--- config.mk ---
export PLATFORM = ihp-sg13g2
export DESIGN_NAME = alu_cmd_issuer
export DESIGN_NICKNAME = d
export VERILOG_FILES = /design/src/rtl/alu_cmd_issuer.sv
export SDC_FILE = /design/constraint.sdc
export NUM_CORES = 1
export LEC_CHECK = 0
export ABC_AREA = 1
export BUFFER_PORTS_ARGS = -buffer_cell sg13g2_buf_2
export CAP_MARGIN = 15
export CORE_AREA = 18 18 177 180
export CTS_CLUSTER_SIZE = 6
export DETAILED_ROUTE_END_ITERATION = 10
export DIE_AREA = 0 0 195 198
export PLACE_DENSITY = 0.83
export SETUP_SLACK_MARGIN = 0.3
export SLEW_MARGIN = 20
export SYNTH_ARGS = -nofsm -noshare
export SYNTH_HDL_FRONTEND = slang
export SYNTH_SLANG_ARGS = --single-unit
--- constraint.sdc ---
create_clock -name clk -period 2.8 [get_ports clk]
set_clock_uncertainty 0.1 [all_clocks]
set_input_delay 0.28 -clock clk [delete_from_list [all_inputs] [get_ports clk]]
set_output_delay 0.28 -clock clk [all_outputs]
set_load 0.02 [all_outputs]
--- src/rtl/alu_cmd_issuer.sv ---
// Command front end for a combinational ALU: a FIFO of tagged commands, a registered
// ALU drive, and tagged responses returned in order over a valid/ready handshake.
module alu_cmd_issuer #(
  parameter int unsigned WIDTH = 8,
  parameter int unsigned DEPTH = 4
) (
  input  logic             clk,
  input  logic             rst,
  input  logic             cmd_valid,
  output logic             cmd_ready,
  input  logic [3:0]       cmd_opcode,
  input  logic [WIDTH-1:0] cmd_a,
  input  logic [WIDTH-1:0] cmd_b,
  input  logic [4:0]       cmd_shamt,
  input  logic [3:0]       cmd_tag,
  output logic [3:0]       alu_opcode,
  output logic [WIDTH-1:0] alu_input1,
  output logic [WIDTH-1:0] alu_input2,
  output logic [4:0]       alu_shiftValue,
  input  logic [WIDTH-1:0] alu_result,
  input  logic             alu_carryFlag,
  input  logic             alu_zeroFlag,
  input  logic             alu_overFlowFlag,
  input  logic             alu_signFlag,
  output logic             rsp_valid,
  input  logic             rsp_ready,
  output logic [WIDTH-1:0] rsp_result,
  output logic [3:0]       rsp_flags,
  output logic [3:0]       rsp_tag,
  output logic             rsp_err,
  output logic             busy,
  output logic [7:0]       err_count
);

  localparam int unsigned AW = (DEPTH > 1) ? $clog2(DEPTH) : 1;
  localparam int unsigned CW = $clog2(DEPTH + 1);

  typedef struct packed {
    logic [3:0]       op;
    logic [WIDTH-1:0] a;
    logic [WIDTH-1:0] b;
    logic [4:0]       sh;
    logic [3:0]       tag;
  } cmd_t;

  typedef enum logic [1:0] {IDLE, DRIVE, RESP} state_t;

  cmd_t          mem [DEPTH];
  cmd_t          head;
  logic [AW-1:0] wr_ptr;
  logic [AW-1:0] rd_ptr;
  logic [CW-1:0] count;
  state_t        state;
  logic [3:0]    tag_q;
  logic          push;
  logic          pop;
  logic          not_empty;

  always_comb begin
    not_empty = (count != '0);
    cmd_ready = (count != CW'(DEPTH));
    push      = cmd_valid && cmd_ready;
    // A pop always feeds DRIVE: either from IDLE or on the same edge a response is taken.
    pop       = not_empty && ((state == IDLE) || ((state == RESP) && rsp_ready));
    busy      = not_empty || (state != IDLE);
    head      = mem[rd_ptr];
  end

  always_ff @(posedge clk) begin
    if (push) begin
      mem[wr_ptr] <= '{op: cmd_opcode, a: cmd_a, b: cmd_b, sh: cmd_shamt, tag: cmd_tag};
    end
  end

  always_ff @(posedge clk) begin
    if (rst) begin
      wr_ptr         <= '0;
      rd_ptr         <= '0;
      count          <= '0;
      state          <= IDLE;
      tag_q          <= '0;
      alu_opcode     <= '0;
      alu_input1     <= '0;
      alu_input2     <= '0;
      alu_shiftValue <= '0;
      rsp_valid      <= 1'b0;
      rsp_result     <= '0;
      rsp_flags      <= '0;
      rsp_tag        <= '0;
      rsp_err        <= 1'b0;
      err_count      <= '0;
    end else begin
      if (push) wr_ptr <= wr_ptr + AW'(1);
      if (pop)  rd_ptr <= rd_ptr + AW'(1);
      if (push && !pop)      count <= count + CW'(1);
      else if (!push && pop) count <= count - CW'(1);

      if (pop) begin
        alu_opcode     <= head.op;
        alu_input1     <= head.a;
        alu_input2     <= head.b;
        alu_shiftValue <= head.sh;
        tag_q          <= head.tag;
      end

      case (state)
        IDLE: begin
          if (pop) state <= DRIVE;
        end
        DRIVE: begin
          if (alu_opcode > 4'd8) begin
            rsp_result <= '0;
            rsp_flags  <= '0;
            rsp_err    <= 1'b1;
          end else begin
            rsp_result <= alu_result;
            rsp_flags  <= {alu_signFlag, alu_overFlowFlag, alu_zeroFlag, alu_carryFlag};
            rsp_err    <= (alu_opcode == 4'd6) && (alu_input2 == '0);
          end
          rsp_tag   <= tag_q;
          rsp_valid <= 1'b1;
          state     <= RESP;
        end
        RESP: begin
          if (rsp_ready) begin
            if (rsp_err && (err_count != 8'hFF)) err_count <= err_count + 8'd1;
            rsp_valid <= 1'b0;
            state     <= pop ? DRIVE : IDLE;
          end
        end
        default: state <= IDLE;
      endcase
    end
  end

endmodule

==> reports/summary.md, run 1 <==
### Cells and area
• 1,313 — NumNets Final
• 1,058 — total of fill cells in the finished design
• 26.2% — area added between synthesis and finish
• 12.0% — proportion of layout cells with a drive suffix above 1
• 1,278 — fin cells
• 0 — ANT cells

### Routing
• 4 — first-pass iteration count of the detailed router
• 426 — number of DRC markers after the initial detailed-route iteration
• 0 — Post-DRT Antenna Nets
• 6,967 — total via count after detailed routing
• 28.3 mm — routed wire length
• 11.8 mm — Metal3 WL post-DR
• 821 um — amount of wire on Metal4 after detailed routing
• 22.1 um — average wire per standard cell
• 5.45 — vias per inst
• 15.7 mm — wire length the detailed router placed on Metal2
• 0 — DRC violation count after routing

### STA
• 0.401 ns — actual slew at the worst max-slew pin
• 0 — final slew viol count
• 1 — pins over their fanout limit
• 59.3% — post-route fraction of the period consumed by the critical path
• 84.0% — Slew headroom
• false — RSZ-0062 raised after global routing
• 1.66 ns — time the final worst path needs with I/O delays and setup
• 0 ns — Total Negative Setup Slacks
• 0 — final hold violation count
• 602 MHz — Max Clock Freq
• 0 — Setup violations, final
• 0.0310 ns — hold slack

### Critical path
• 1.81 ns — Critical Path AT
• inv_1, buf_1, buf_1, buf_1, buf_1, a21oi_1, o21ai_1, o21ai_1, nor2_1, nor2_1 — crit-path cells
• 2.95 ns — data required time of the critical path
• sg13g2_dfrbpq_1 — slowest library cell on the worst path
• sg13g2_buf_1 — dominant cell type by count on the critical path
• flip-flop — Critical Path End Type
• flip-flop to flip-flop — worst setup path category
• 8 — largest driver fanout on the critical path
• flip-flop — Startpoint Class
• 0.22 ns — maximum single-stage delay on the critical path

### Yosys
• 16.2 um2 — Mapped Avg Cell Area
• 0.0148 mm2 — post-synth design cell area
• 59.4% — part of the Yosys area used for sequential elements
• 25 — post-synthesis cell type count
• 915 — cells after synthesis
• 1 — warnings from Yosys
• 180 — #FFs+latches synth
• sg13g2_dfrbpq_1 — Main synth FF type

### Clocking
• sg13g2_buf_8 — clock tree root buffer cell
• 0 — PostCTS Resize Cnt
• 5 — H-tree depth reported by CTS
• 0.37 ns — clock insertion delay at the later pin of the skew report
• 3 — maximum number of buffers from clock root to sink
• 49 — clock buffers created by TritonCTS
• 180 — clock sink count
• 0 — postcts setup bufs
• done — TritonCTS clock tree
• 0.03 ns — clk slew on worst S/H paths

### Run
• 0 — number of maximum-capacitance violations

### Placed design
• 97 — number of input and output port buffers inserted
• 0.543 — routability cong.
• 20.2 mm — Detailed Place HPWL
• 1,209 — number of placed instances, taps included

### Run status
• fanout limit — failing checks
• complete, but fails checks — result of the run

### GRT
• 0 — antenna violations before repair
• 45.7 mm — global-route wire length before repair
• 7,170 — via count of the first global-routing pass
• 9.97% — overall track demand over capacity in global routing
• 0 — grt ovf
• 17 — largest net degree at the start of global routing

### Floorplanning
• 0.0386 mm2 — area of the die
• 198 um — Chip Height
• 0.0251 mm2 — CORE AREA
• 42 — number of placement rows
• 98 — I/O pin count
• 0 — Tap Count
• 59.0% — initial core utilization
• 195 um — Die W

### Min path
• primary input to flip-flop — min-delay worst type

### Power
• 0.0106 V — largest vdd supply drop
• 529 mW/mm2 — ratio of total power to cell area
• 0.532 uW — static leakage power

-- synth_stat cells, drive strengths merged (3+ instances only) --
master	number	area (um2)
dfrbpq	180	8820
a22oi	12	130
nor4	3	32.7
nand3	21	191
xnor2	4	58.1
buf	65	586
a21oi	53	492
nor2	109	798
nand2	132	962
nor3	6	61.7
o21ai	240	2180
inv	81	443
-- layout make-up --
type	instances	area, um2	share of cell area, %
multi-input combinational	588	4990	26.6
tie	180	1310	6.97
clock buffer	49	1500	8.03
timing repair buffer	188	1610	8.61
sequential	180	8820	47.0
inverter	81	443	2.36
clock inverter	12	65.3	0.348
-- path summary, 6_finish.rpt --
path | startpoint | endpoint | slack [ns] | cells past startpoint
worst max-delay path | rd_ptr[0] | alu_input2[4] | 1.14 | 10
worst min-delay path | alu_signFlag | rsp_flags[3] | 0.03 | 3
worst max register to register | rd_ptr[0] | alu_input2[4] | 1.14 | 10
worst min register to register | tag_q[1] | rsp_tag[1] | 0.19 | 2
-- routing by layer --
metal | GRT usage, % | share of wire (%)
Metal4 | 0.0695 | 2.9
Metal3 | 14.6 | 42
Metal5 | 0 | 0
Metal2 | 26.7 | 55
-- worst max-delay path: cells and delay by family, from the launching register on --
| kind | cells | cell delay, ns |
|---|---|---|
| buffers and inverters | 5 | 0.86 |
| flip-flops | 1 | 0.22 |
| AND/OR/NAND/NOR | 2 | 0.12 |
| AO/OA/AOI/OAI | 3 | 0.23 |
-- layout by cell type, fill, tap and decap left out, types with 2 or more instances in the layout --
master / n
sg13g2_nor4_1: 3
sg13g2_inv_1: 92
sg13g2_dlygate4sd3_1: 8
sg13g2_nor2_2: 2
sg13g2_nand2_1: 131
sg13g2_nor2b_1: 2
sg13g2_xor2_1: 2
sg13g2_nand2b_1: 2
sg13g2_buf_16: 16
sg13g2_buf_1: 83
sg13g2_a21oi_1: 51
sg13g2_dfrbpq_1: 180
sg13g2_o21ai_1: 240
sg13g2_nor3_1: 5
sg13g2_buf_2: 97
sg13g2_a21oi_2: 2
sg13g2_nand3_1: 21
sg13g2_a22oi_1: 12
sg13g2_nor2_1: 107
sg13g2_nand3b_1: 2
sg13g2_buf_8: 33
sg13g2_tiehi: 180
sg13g2_xnor2_1: 4
-- per-stage QoR --
stage	utilization [%]	total power, uW	area, um2	setup WS (ns)
6_report	74.5	9920	18700	1.14
4_1_cts	74.5	9920	18700	1.17
3_3_place_gp	67.8	7240	17000	1.13
2_1_floorplan	-	6650	16100	1.64
3_5_place_dp	67.8	7340	17000	1.11
5_1_grt	74.5	10400	18700	1.00
-- repair_timing --
item	in CTS	in global routing
hold buffers	8	0
setup endpoints to repair	0	0
hold endpoints to repair	8	0
-- cells by family (layout without fill, tap and decap cells) --
kind of cell	Yosys count	count (layout)	share of synthesized area (%)
flops	180	180	59.4
other cells	1	180	0.0489
simple gates	277	277	14.2
compound gates	305	305	18.9
xor+xnor	6	6	0.587
buf+inv	146	330	6.93
-- registers in the layout (all words and copies together), names as in the netlist --
signal and flops:
tag_q 4, err_count 8, rd_ptr 2, rsp_err 1, state 2, rsp_flags 4
count 3, alu_input1 8, alu_shiftValue 5, wr_ptr 2, mem 116, alu_opcode 4
alu_input2 8, rsp_result 8, rsp_tag 4, rsp_valid 1
-- where the power goes --
group	switching, uW	internal, uW
registers	369	4880
logic	1380	753
clock network	820	1710
total	2570	7340
Note: power is estimated with default switching activity, not from simulation.
==> run 2, diff against run 1 <==
--- a/config.mk
+++ b/config.mk
@@ -8,11 +8,11 @@
 export ABC_AREA = 1
 export BUFFER_PORTS_ARGS = -buffer_cell sg13g2_buf_2
 export CAP_MARGIN = 15
-export CORE_AREA = 18 18 177 180
+export CORE_AREA = 18 18 179 182
 export CTS_CLUSTER_SIZE = 6
 export DETAILED_ROUTE_END_ITERATION = 10
-export DIE_AREA = 0 0 195 198
-export PLACE_DENSITY = 0.83
+export DIE_AREA = 0 0 197 200
+export PLACE_DENSITY = 0.82
 export SETUP_SLACK_MARGIN = 0.3
 export SLEW_MARGIN = 20
 export SYNTH_ARGS = -nofsm -noshare
==> constraint.sdc (replaced) <==
create_clock -name clk -period 1.7 [get_ports clk]
set_clock_uncertainty 0.1 [all_clocks]
set_input_delay 0.17 -clock clk [delete_from_list [all_inputs] [get_ports clk]]
set_output_delay 0.17 -clock clk [all_outputs]
set_load 0.02 [all_outputs]
==> run 2 against run 1 <==
The run still ends with fanout limit unresolved. Final area rose by 4.6%. Largest power group unchanged. Critical path depth fell by 1. Critical endpoint is now alu_input2[3]. Global-route usage fell by 0.35 points. Die area rose by 2.0%. Count of clock-buffer cells in the layout did not move.
==> reports/summary.md, run 2 (same netlist as run 1, synthesis figures left out) <==
### Critical path
• err_count[0] — r2r startpoint, was rd_ptr[0]
• 0.39 ns — worst-case register-to-register setup slack, was 1.14 ns
• 1.84 ns — data required time of the critical path, was 2.95 ns
• err_count[1] — capture instance of the worst register-to-register path, was alu_input2[4]
• 1.46 ns — Critical Path AT, was 1.81 ns
• primary input to flip-flop — worst setup path category, was flip-flop to flip-flop
• rsp_ready — worst setup path startpoint, was rd_ptr[0]
• 8 — largest driver fanout on the critical path, unchanged
• flip-flop — Critical Path End Type, unchanged
• primary input — Startpoint Class, was flip-flop
• 6 — cell count of the worst reg-to-reg path, was 10

### Routing
• 7,148 — total via count after detailed routing, was 6,967
• 28.8 mm — routed wire length, was 28.3 mm
• 0 — DRC violation count after routing, unchanged
• 0 — Post-DRT Antenna Nets, unchanged
• 627 um — amount of wire on Metal4 after detailed routing, was 821 um
• 16.1 mm — wire length the detailed router placed on Metal2, was 15.7 mm
• 5.34 — vias per inst, was 5.45
• 21.5 um — average wire per standard cell, was 22.1 um
• 12.0 mm — Metal3 WL post-DR, was 11.8 mm
• 4 — first-pass iteration count of the detailed router, unchanged
• 361 — number of DRC markers after the initial detailed-route iteration, was 426

### Clocking
• 5 — H-tree depth reported by CTS, unchanged
• 180 — clock sink count, unchanged
• 0.37 ns — clock insertion delay at the later pin of the skew report, about the same
• 3 — maximum number of buffers from clock root to sink, unchanged
• 49 — clock buffers created by TritonCTS, unchanged
• done — TritonCTS clock tree, unchanged
• sg13g2_buf_8 — clock tree root buffer cell, unchanged
• 0.03 ns — clk slew on worst S/H paths, about the same

### GRT
• 9.62% — overall track demand over capacity in global routing, was 9.97%
• 0 — antenna violations before repair, unchanged
• 7,016 — via count of the first global-routing pass, was 7,170
• 17 — largest net degree at the start of global routing, unchanged
• 0 — grt ovf, unchanged
• 44.7 mm — global-route wire length before repair, was 45.7 mm

### STA
• 84.2% — Slew headroom, was 84.0%
• true — RSZ-0062 raised after global routing, was false
• 0.0540 ns — hold slack, was 0.0310 ns
• 761 MHz — Max Clock Freq
• 0.386 ns — final worst slack, was 1.14 ns
• 77.3% — post-route fraction of the period consumed by the critical path
• 0.395 ns — actual slew at the worst max-slew pin, was 0.401 ns
• 1.31 ns — time the final worst path needs with I/O delays and setup
• 0 — final hold violation count, unchanged
• 0 ns — Total Negative Setup Slacks, unchanged
• 0 — final slew viol count, unchanged
• 0 — Setup violations, final, unchanged
• 1 — pins over their fanout limit, unchanged

### Floorplanning
• 0.0394 mm2 — area of the die, was 0.0386 mm2
• 0 — Tap Count, unchanged
• 98 — I/O pin count, unchanged
• 57.0% — initial core utilization, was 59.0%
• 43 — number of placement rows, was 42
• 200 um — Chip Height, was 198 um
• 0.0261 mm2 — CORE AREA, was 0.0251 mm2
• 197 um — Die W, was 195 um

### Cells and area
• mem — largest register by flop count, unchanged
• sg13g2_o21ai_1 — commonest non-fill, non-tap cell in the layout, unchanged
• 1,099 — total of fill cells in the finished design, was 1,058
• sg13g2_o21ai_1 (240), sg13g2_dfrbpq_1 (180), sg13g2_tiehi (180), sg13g2_nand2_1 (130), sg13g2_buf_2 (121) — commonest cells after routing, fill and taps aside, was sg13g2_o21ai_1 (240), sg13g2_dfrbpq_1 (180), sg13g2_tiehi (180), sg13g2_nand2_1 (131), sg13g2_nor2_1 (107)
• 1,339 — fin cells, was 1,278
• 0.00882 mm2 — Sequential Area, unchanged
• 0 — ANT cells, unchanged
• 0.0196 mm2 — finished layout cell area, was 0.0187 mm2
• 116 — number of flip-flops in the largest register, unchanged
• 1,374 — NumNets Final, was 1,313
• 14.0% — proportion of layout cells with a drive suffix above 1, was 12.0%
• 0.00500 mm2 — area of combinational cells with multiple inputs, was 0.00499 mm2
• 32.1% — area added between synthesis and finish, was 26.2%

### Placed design
• 97 — number of input and output port buffers inserted, unchanged
• 1,218 — number of placed instances, taps included, was 1,209
• 0.0171 mm2 — Placement Cell Area, was 0.0170 mm2
• 0.249 ns — Placement Setup Slack, was 1.11 ns
• 20.2 mm — Detailed Place HPWL, about the same
• 0.503 — routability cong., was 0.543

### Min path
• 7 — hold-critical path depth, was 3
• cmd_valid — launch point of the worst hold path, was alu_signFlag
• count[1] — worst-case hold path end point, was rsp_flags[3]
• primary input to flip-flop — min-delay worst type, unchanged

### Run
• 0 — number of maximum-capacitance violations, unchanged

### Power
• 0.0208 V — largest vdd supply drop, was 0.0106 V
• 0.547 uW — static leakage power, was 0.532 uW
• 839 mW/mm2 — ratio of total power to cell area, was 529 mW/mm2

### Run status
• fanout limit — failing checks, unchanged
• complete, but fails checks — result of the run, unchanged

## run 2: changes by cell type in the layout (fill, tap and decap cells not counted)
cell and change:
sg13g2_buf_4 +8, sg13g2_buf_2 +24, sg13g2_nand2_2 +1, sg13g2_dlygate4sd3_1 +35, sg13g2_inv_1 -2, sg13g2_nand2_1 -1
sg13g2_buf_1 -6, sg13g2_inv_2 +2
## run 2: through the flow
stage / utilization, % / total power, uW
floorplan: - / 11000
global placement: 65.8 / 11900
detailed placement: 65.8 / 12100
CTS: 74.6 / 16400
global route: 75.3 / 17200
finish: 75.3 / 16500
## run 2: power breakdown
part | switching (uW) | internal, uW | total, uW
clock | 1330 | 2810 | 4140
sequential | 598 | 8040 | 8640
combinational | 2300 | 1380 | 3680
## run 2: final cells by class
cell class              instances  share of cell area (%)
tie cells                     180                    6.66
clock buffers                  49                    7.67
repair buffers                249                    12.6
multi-input cells             588                    25.5
clock inverters                12                   0.333
inverters                      81                    2.28
flip-flops and latches        180                    45.0
## run 2: critical path: stages
cell and delay (ns):
sg13g2_dlygate4sd3_1 0.37, sg13g2_buf_2 0.09, sg13g2_inv_1 0.04, sg13g2_a21oi_1 0.07
sg13g2_nand2_1 0.13, sg13g2_inv_2 0.17, sg13g2_buf_1 0.23, sg13g2_o21ai_1 0.12
sg13g2_nor2_1 0.08
## run 2: worst max path at each step
stage                         end  cells after the start  slack [ns]
floorplan            err_count[0]                      7        0.55
global placement        mem[2][3]                      6        0.32
detailed placement      mem[2][3]                      6        0.25
CTS                     mem[1][9]                      8        0.30
global route            mem[0][4]                      8        0.28
finish              alu_input2[3]                      9        0.39
## run 2: per-layer routing
metal   share of wire, %  global-route usage [%]
Metal2                56                    25.5
Metal3                42                    14.3
Metal4               2.2                  0.0460
Metal5             0.045                       0
## run 2: repair_timing
action | in CTS | in global routing
endpoints found under the hold margin | 131 | 0
hold buffers | 43 | 0
setup buffers | 2 | 15
setup endpoints to repair | 41 | 110
gates resized for setup | 3 | 20
pin swaps | 2 | 6
==> run 3, diff against run 2 <==
--- a/config.mk
+++ b/config.mk
@@ -5,14 +5,14 @@
 export SDC_FILE = /design/constraint.sdc
 export NUM_CORES = 1
 export LEC_CHECK = 0
-export ABC_AREA = 1
+export ABC_AREA = 0
 export BUFFER_PORTS_ARGS = -buffer_cell sg13g2_buf_2
 export CAP_MARGIN = 15
-export CORE_AREA = 18 18 179 182
+export CORE_AREA = 18 18 186 189
 export CTS_CLUSTER_SIZE = 6
 export DETAILED_ROUTE_END_ITERATION = 10
-export DIE_AREA = 0 0 197 200
-export PLACE_DENSITY = 0.82
+export DIE_AREA = 0 0 204 207
+export PLACE_DENSITY = 0.77
 export SETUP_SLACK_MARGIN = 0.3
 export SLEW_MARGIN = 20
 export SYNTH_ARGS = -nofsm -noshare
==> constraint.sdc (replaced) <==
create_clock -name clk -period 1.1 [get_ports clk]
set_clock_uncertainty 0.1 [all_clocks]
set_input_delay 0.11 -clock clk [delete_from_list [all_inputs] [get_ports clk]]
set_output_delay 0.11 -clock clk [all_outputs]
set_load 0.02 [all_outputs]
==> run 3 against run 2 <==
The run ends with fanout limit, setup timing unresolved. Final cell count down 17%. Worst hold slack worse by 0.018 ns. Worst setup slack got worse by 0.69 ns. Die area grew 7.2%. Wire length grew 11%. Count of clock-buffer cells in the layout did not move. Utilization grew 3.7 points. Critical path type is now flip-flop to flip-flop.
==> reports/summary.md, run 3 <==
### Clocking
• 0.38 ns — clock insertion delay at the later pin of the skew report, was 0.37 ns
• 0.03 ns — clk slew on worst S/H paths, about the same
• done — TritonCTS clock tree, unchanged
• 49 — clock buffers created by TritonCTS, unchanged
• 3 — maximum number of buffers from clock root to sink, unchanged
• 5 — H-tree depth reported by CTS, unchanged
• sg13g2_buf_8 — clock tree root buffer cell, unchanged
• 180 — clock sink count, unchanged

### Power
• 21,100 uW — overall power of the completed layout, was 16,500 uW
• 0.0231 V — largest vdd supply drop, was 0.0208 V
• 940 mW/mm2 — ratio of total power to cell area, was 839 mW/mm2
• 0.648 uW — static leakage power, was 0.547 uW

### Critical path
• 1.24 ns — data required time of the critical path, was 1.84 ns
• flip-flop to flip-flop — worst setup path category, was primary input to flip-flop
• 8 — largest driver fanout on the critical path, unchanged
• 1.54 ns — Critical Path AT, was 1.46 ns
• flip-flop — Critical Path End Type, unchanged
• flip-flop — Startpoint Class, was primary input

### Yosys
• 33 — post-synthesis cell type count, was 25
• 180 — #FFs+latches synth, unchanged
• 597 — cells after synthesis, was 915
• 1 — warnings from Yosys, unchanged
• sg13g2_dfrbpq_1 — Main synth FF type, unchanged
• 0.200% — xor and xnor area share after synthesis, was 0.587%
• 22.5% — portion of netlist area occupied by mux cells, was 0%
• sg13g2_dfrbpq_1 (180), sg13g2_mux2_1 (119), sg13g2_nand2_1 (70) — top cells by instance count after synthesis, was sg13g2_o21ai_1 (240), sg13g2_dfrbpq_1 (180), sg13g2_nand2_1 (131)
• 60.9% — fraction of synthesized cell area taken by the top area cell type, was 59.4%
• 60.9% — part of the Yosys area used for sequential elements, was 59.4%
• sg13g2_dfrbpq_1 — top cell type by total area after synthesis, unchanged
• multiplexers — main combinational cell family by area after synthesis, was compound AO/OA/AOI/OAI gates
• sg13g2_dfrbpq_1 (61%), sg13g2_mux2_1 (15%), sg13g2_mux4_1 (7.6%) — Area contributors post-synth, was sg13g2_dfrbpq_1 (59%), sg13g2_o21ai_1 (15%), sg13g2_nand2_1 (6.4%)
• 0.0145 mm2 — post-synth design cell area, was 0.0148 mm2
• sg13g2_dfrbpq_1 — most numerous cell in the Yosys netlist, was sg13g2_o21ai_1
• 24.3 um2 — Mapped Avg Cell Area, was 16.2 um2
• 4.72% — post-synthesis compound-gate area fraction, was 18.9%
• 7.93% — Simple-Gate Fraction of Synth Area, was 14.2%

### Routing
• 0 — Post-DRT Antenna Nets, unchanged
• 32.0 mm — routed wire length, was 28.8 mm
• 343 — number of DRC markers after the initial detailed-route iteration, was 361
• 5.52 — vias per inst, was 5.34
• 28.8 um — average wire per standard cell, was 21.5 um
• 0 — DRC violation count after routing, unchanged
• 6,141 — total via count after detailed routing, was 7,148
• 4 — first-pass iteration count of the detailed router, unchanged

### STA
• true — RSZ-0062 raised after global routing, unchanged
• 89.2% — Slew headroom, was 84.2%
• 0 — final hold violation count, unchanged
• 0.272 ns — actual slew at the worst max-slew pin, was 0.395 ns
• 156 — Setup violations, final, was 0
• 1.41 ns — time the final worst path needs with I/O delays and setup
• 128% — post-route fraction of the period consumed by the critical path
• 0 — final slew viol count, unchanged
• -0.308 ns — final worst slack, was 0.386 ns
• 1 — pins over their fanout limit, unchanged
• 710 MHz — Max Clock Freq

### Floorplanning
• 50.8% — initial core utilization, was 57.0%
• 98 — I/O pin count, unchanged
• 207 um — Chip Height, was 200 um
• 0 — Tap Count, unchanged
• 45 — number of placement rows, was 43
• 0.0422 mm2 — area of the die, was 0.0394 mm2
• 204 um — Die W, was 197 um
• 0.0285 mm2 — CORE AREA, was 0.0261 mm2

### Cells and area
• 116 — number of flip-flops in the largest register, unchanged
• 0 — ANT cells, unchanged
• mem — largest register by flop count, unchanged
• sg13g2_tiehi — commonest non-fill, non-tap cell in the layout, was sg13g2_o21ai_1
• 55.3% — area added between synthesis and finish, was 32.1%
• 35.2% — proportion of layout cells with a drive suffix above 1, was 14.0%
• 1,112 — fin cells, was 1,339
• sg13g2_tiehi (180), sg13g2_dfrbpq_1 (126), sg13g2_mux2_1 (119), sg13g2_buf_8 (115), sg13g2_buf_1 (99) — commonest cells after routing, fill and taps aside, was sg13g2_o21ai_1 (240), sg13g2_dfrbpq_1 (180), sg13g2_tiehi (180), sg13g2_nand2_1 (130), sg13g2_buf_2 (121)
• 1,147 — NumNets Final, was 1,374

### GRT
• 0 — grt ovf, unchanged
• 46.1 mm — global-route wire length before repair, was 44.7 mm
• 6,459 — via count of the first global-routing pass, was 7,016
• 17 — largest net degree at the start of global routing, unchanged
• 0 — antenna violations before repair, unchanged
• 9.59% — overall track demand over capacity in global routing, was 9.62%

### Run
• 0 — number of maximum-capacitance violations, unchanged

### Run status
• complete, but fails checks — result of the run, unchanged
• fanout limit, setup timing — failing checks, was fanout limit

### Min path
• primary input to flip-flop — min-delay worst type, unchanged

### Placed design
• 0.499 — routability cong., was 0.503
• 907 — number of placed instances, taps included, was 1,218
• 18.3 mm — Detailed Place HPWL, was 20.2 mm
• 97 — number of input and output port buffers inserted, unchanged

run 3: cell types whose count changed after synthesis, sizes merged, moves of 29 or more:
| cell | delta |
|---|---|
| mux4 | +29 |
| nor2 | -85 |
| inv | -67 |
| o21ai | -230 |
| mux2 | +119 |
| nand2 | -62 |
run 3: kinds of logic (layout without fill, tap and decap cells):
kind of cell	Yosys count	after routing
buffers and inverters	57	393
muxes	148	148
AOI/OAI and AO/OA	71	71
other	1	180
xor gates and xnor gates	2	2
DFF	180	180
and+or+nand+nor	138	138
run 3: layout make-up:
type | count | area (um2)
Clock inverter | 12 | 65.3
Sequential cell | 180 | 8920
Clock buffer | 49 | 1500
Multi-Input combinational cell | 359 | 5600
Inverter | 14 | 79.8
Timing Repair Buffer | 318 | 5010
Fill cell | 880 | 6010
Tie cell | 180 | 1310
run 3: per-stage QoR:
stage                     TNS (ns)  cell area [um2]  util [%]  hold slack, ns  worst slack [ns]
final                       -33.05            22500      78.9          0.0356            -0.308
after global routing        -44.34            22500      78.9        -0.00211            -0.394
after CTS                   -11.83            22000      77.0          0.0110            -0.177
after detailed placement     -1.67            17300      60.7           0.186           -0.0671
after global placement     -0.0729            17300      60.7           0.180           -0.0177
after floorplan             -0.231            16000         -           0.133           -0.0230
run 3: worst paths after layout:
kind	startpoint	end	slack [ns]	cells past startpoint
max	count[1]	alu_input2[1]	-0.31	12
min	rst	err_count[3]	0.04	4
max reg2reg	count[1]	alu_input2[1]	-0.31	12
min reg2reg	tag_q[2]	rsp_tag[2]	0.21	2
run 3: metal layers:
layer   wire [um]  track usage [%]  share of wire [%]
Metal4       1370            0.312                4.3
Metal2      18400             26.0                 57
Metal3      12200             13.6                 38
Metal5          7                0              0.022
run 3: power by group:
part / internal, uW / switching, uW
combinational: 2110 / 1190
clock: 4350 / 2140
sequential: 10800 / 576
run 3: timing repair:
action | 4_1_cts | 5_1_grt
endpoints found under the hold margin | 138 | 0
hold buffers | 46 | 0
pin swaps | 54 | 40
gates resized for setup | 238 | 37
setup buffers | 64 | 34
setup endpoints to repair | 232 | 233
run 3: critical path, stage by stage (launching register included):
cell and delay [ns]:
sg13g2_dfrbpq_1 0.18, sg13g2_buf_2 0.08, sg13g2_nor3_2 0.03, sg13g2_buf_1 0.07, sg13g2_buf_1 0.06, sg13g2_buf_1 0.08
sg13g2_buf_2 0.10, sg13g2_nor3_2 0.14, sg13g2_buf_8 0.13, sg13g2_buf_8 0.08, sg13g2_buf_16 0.07, sg13g2_nand2_2 0.06
sg13g2_a21oi_2 0.09
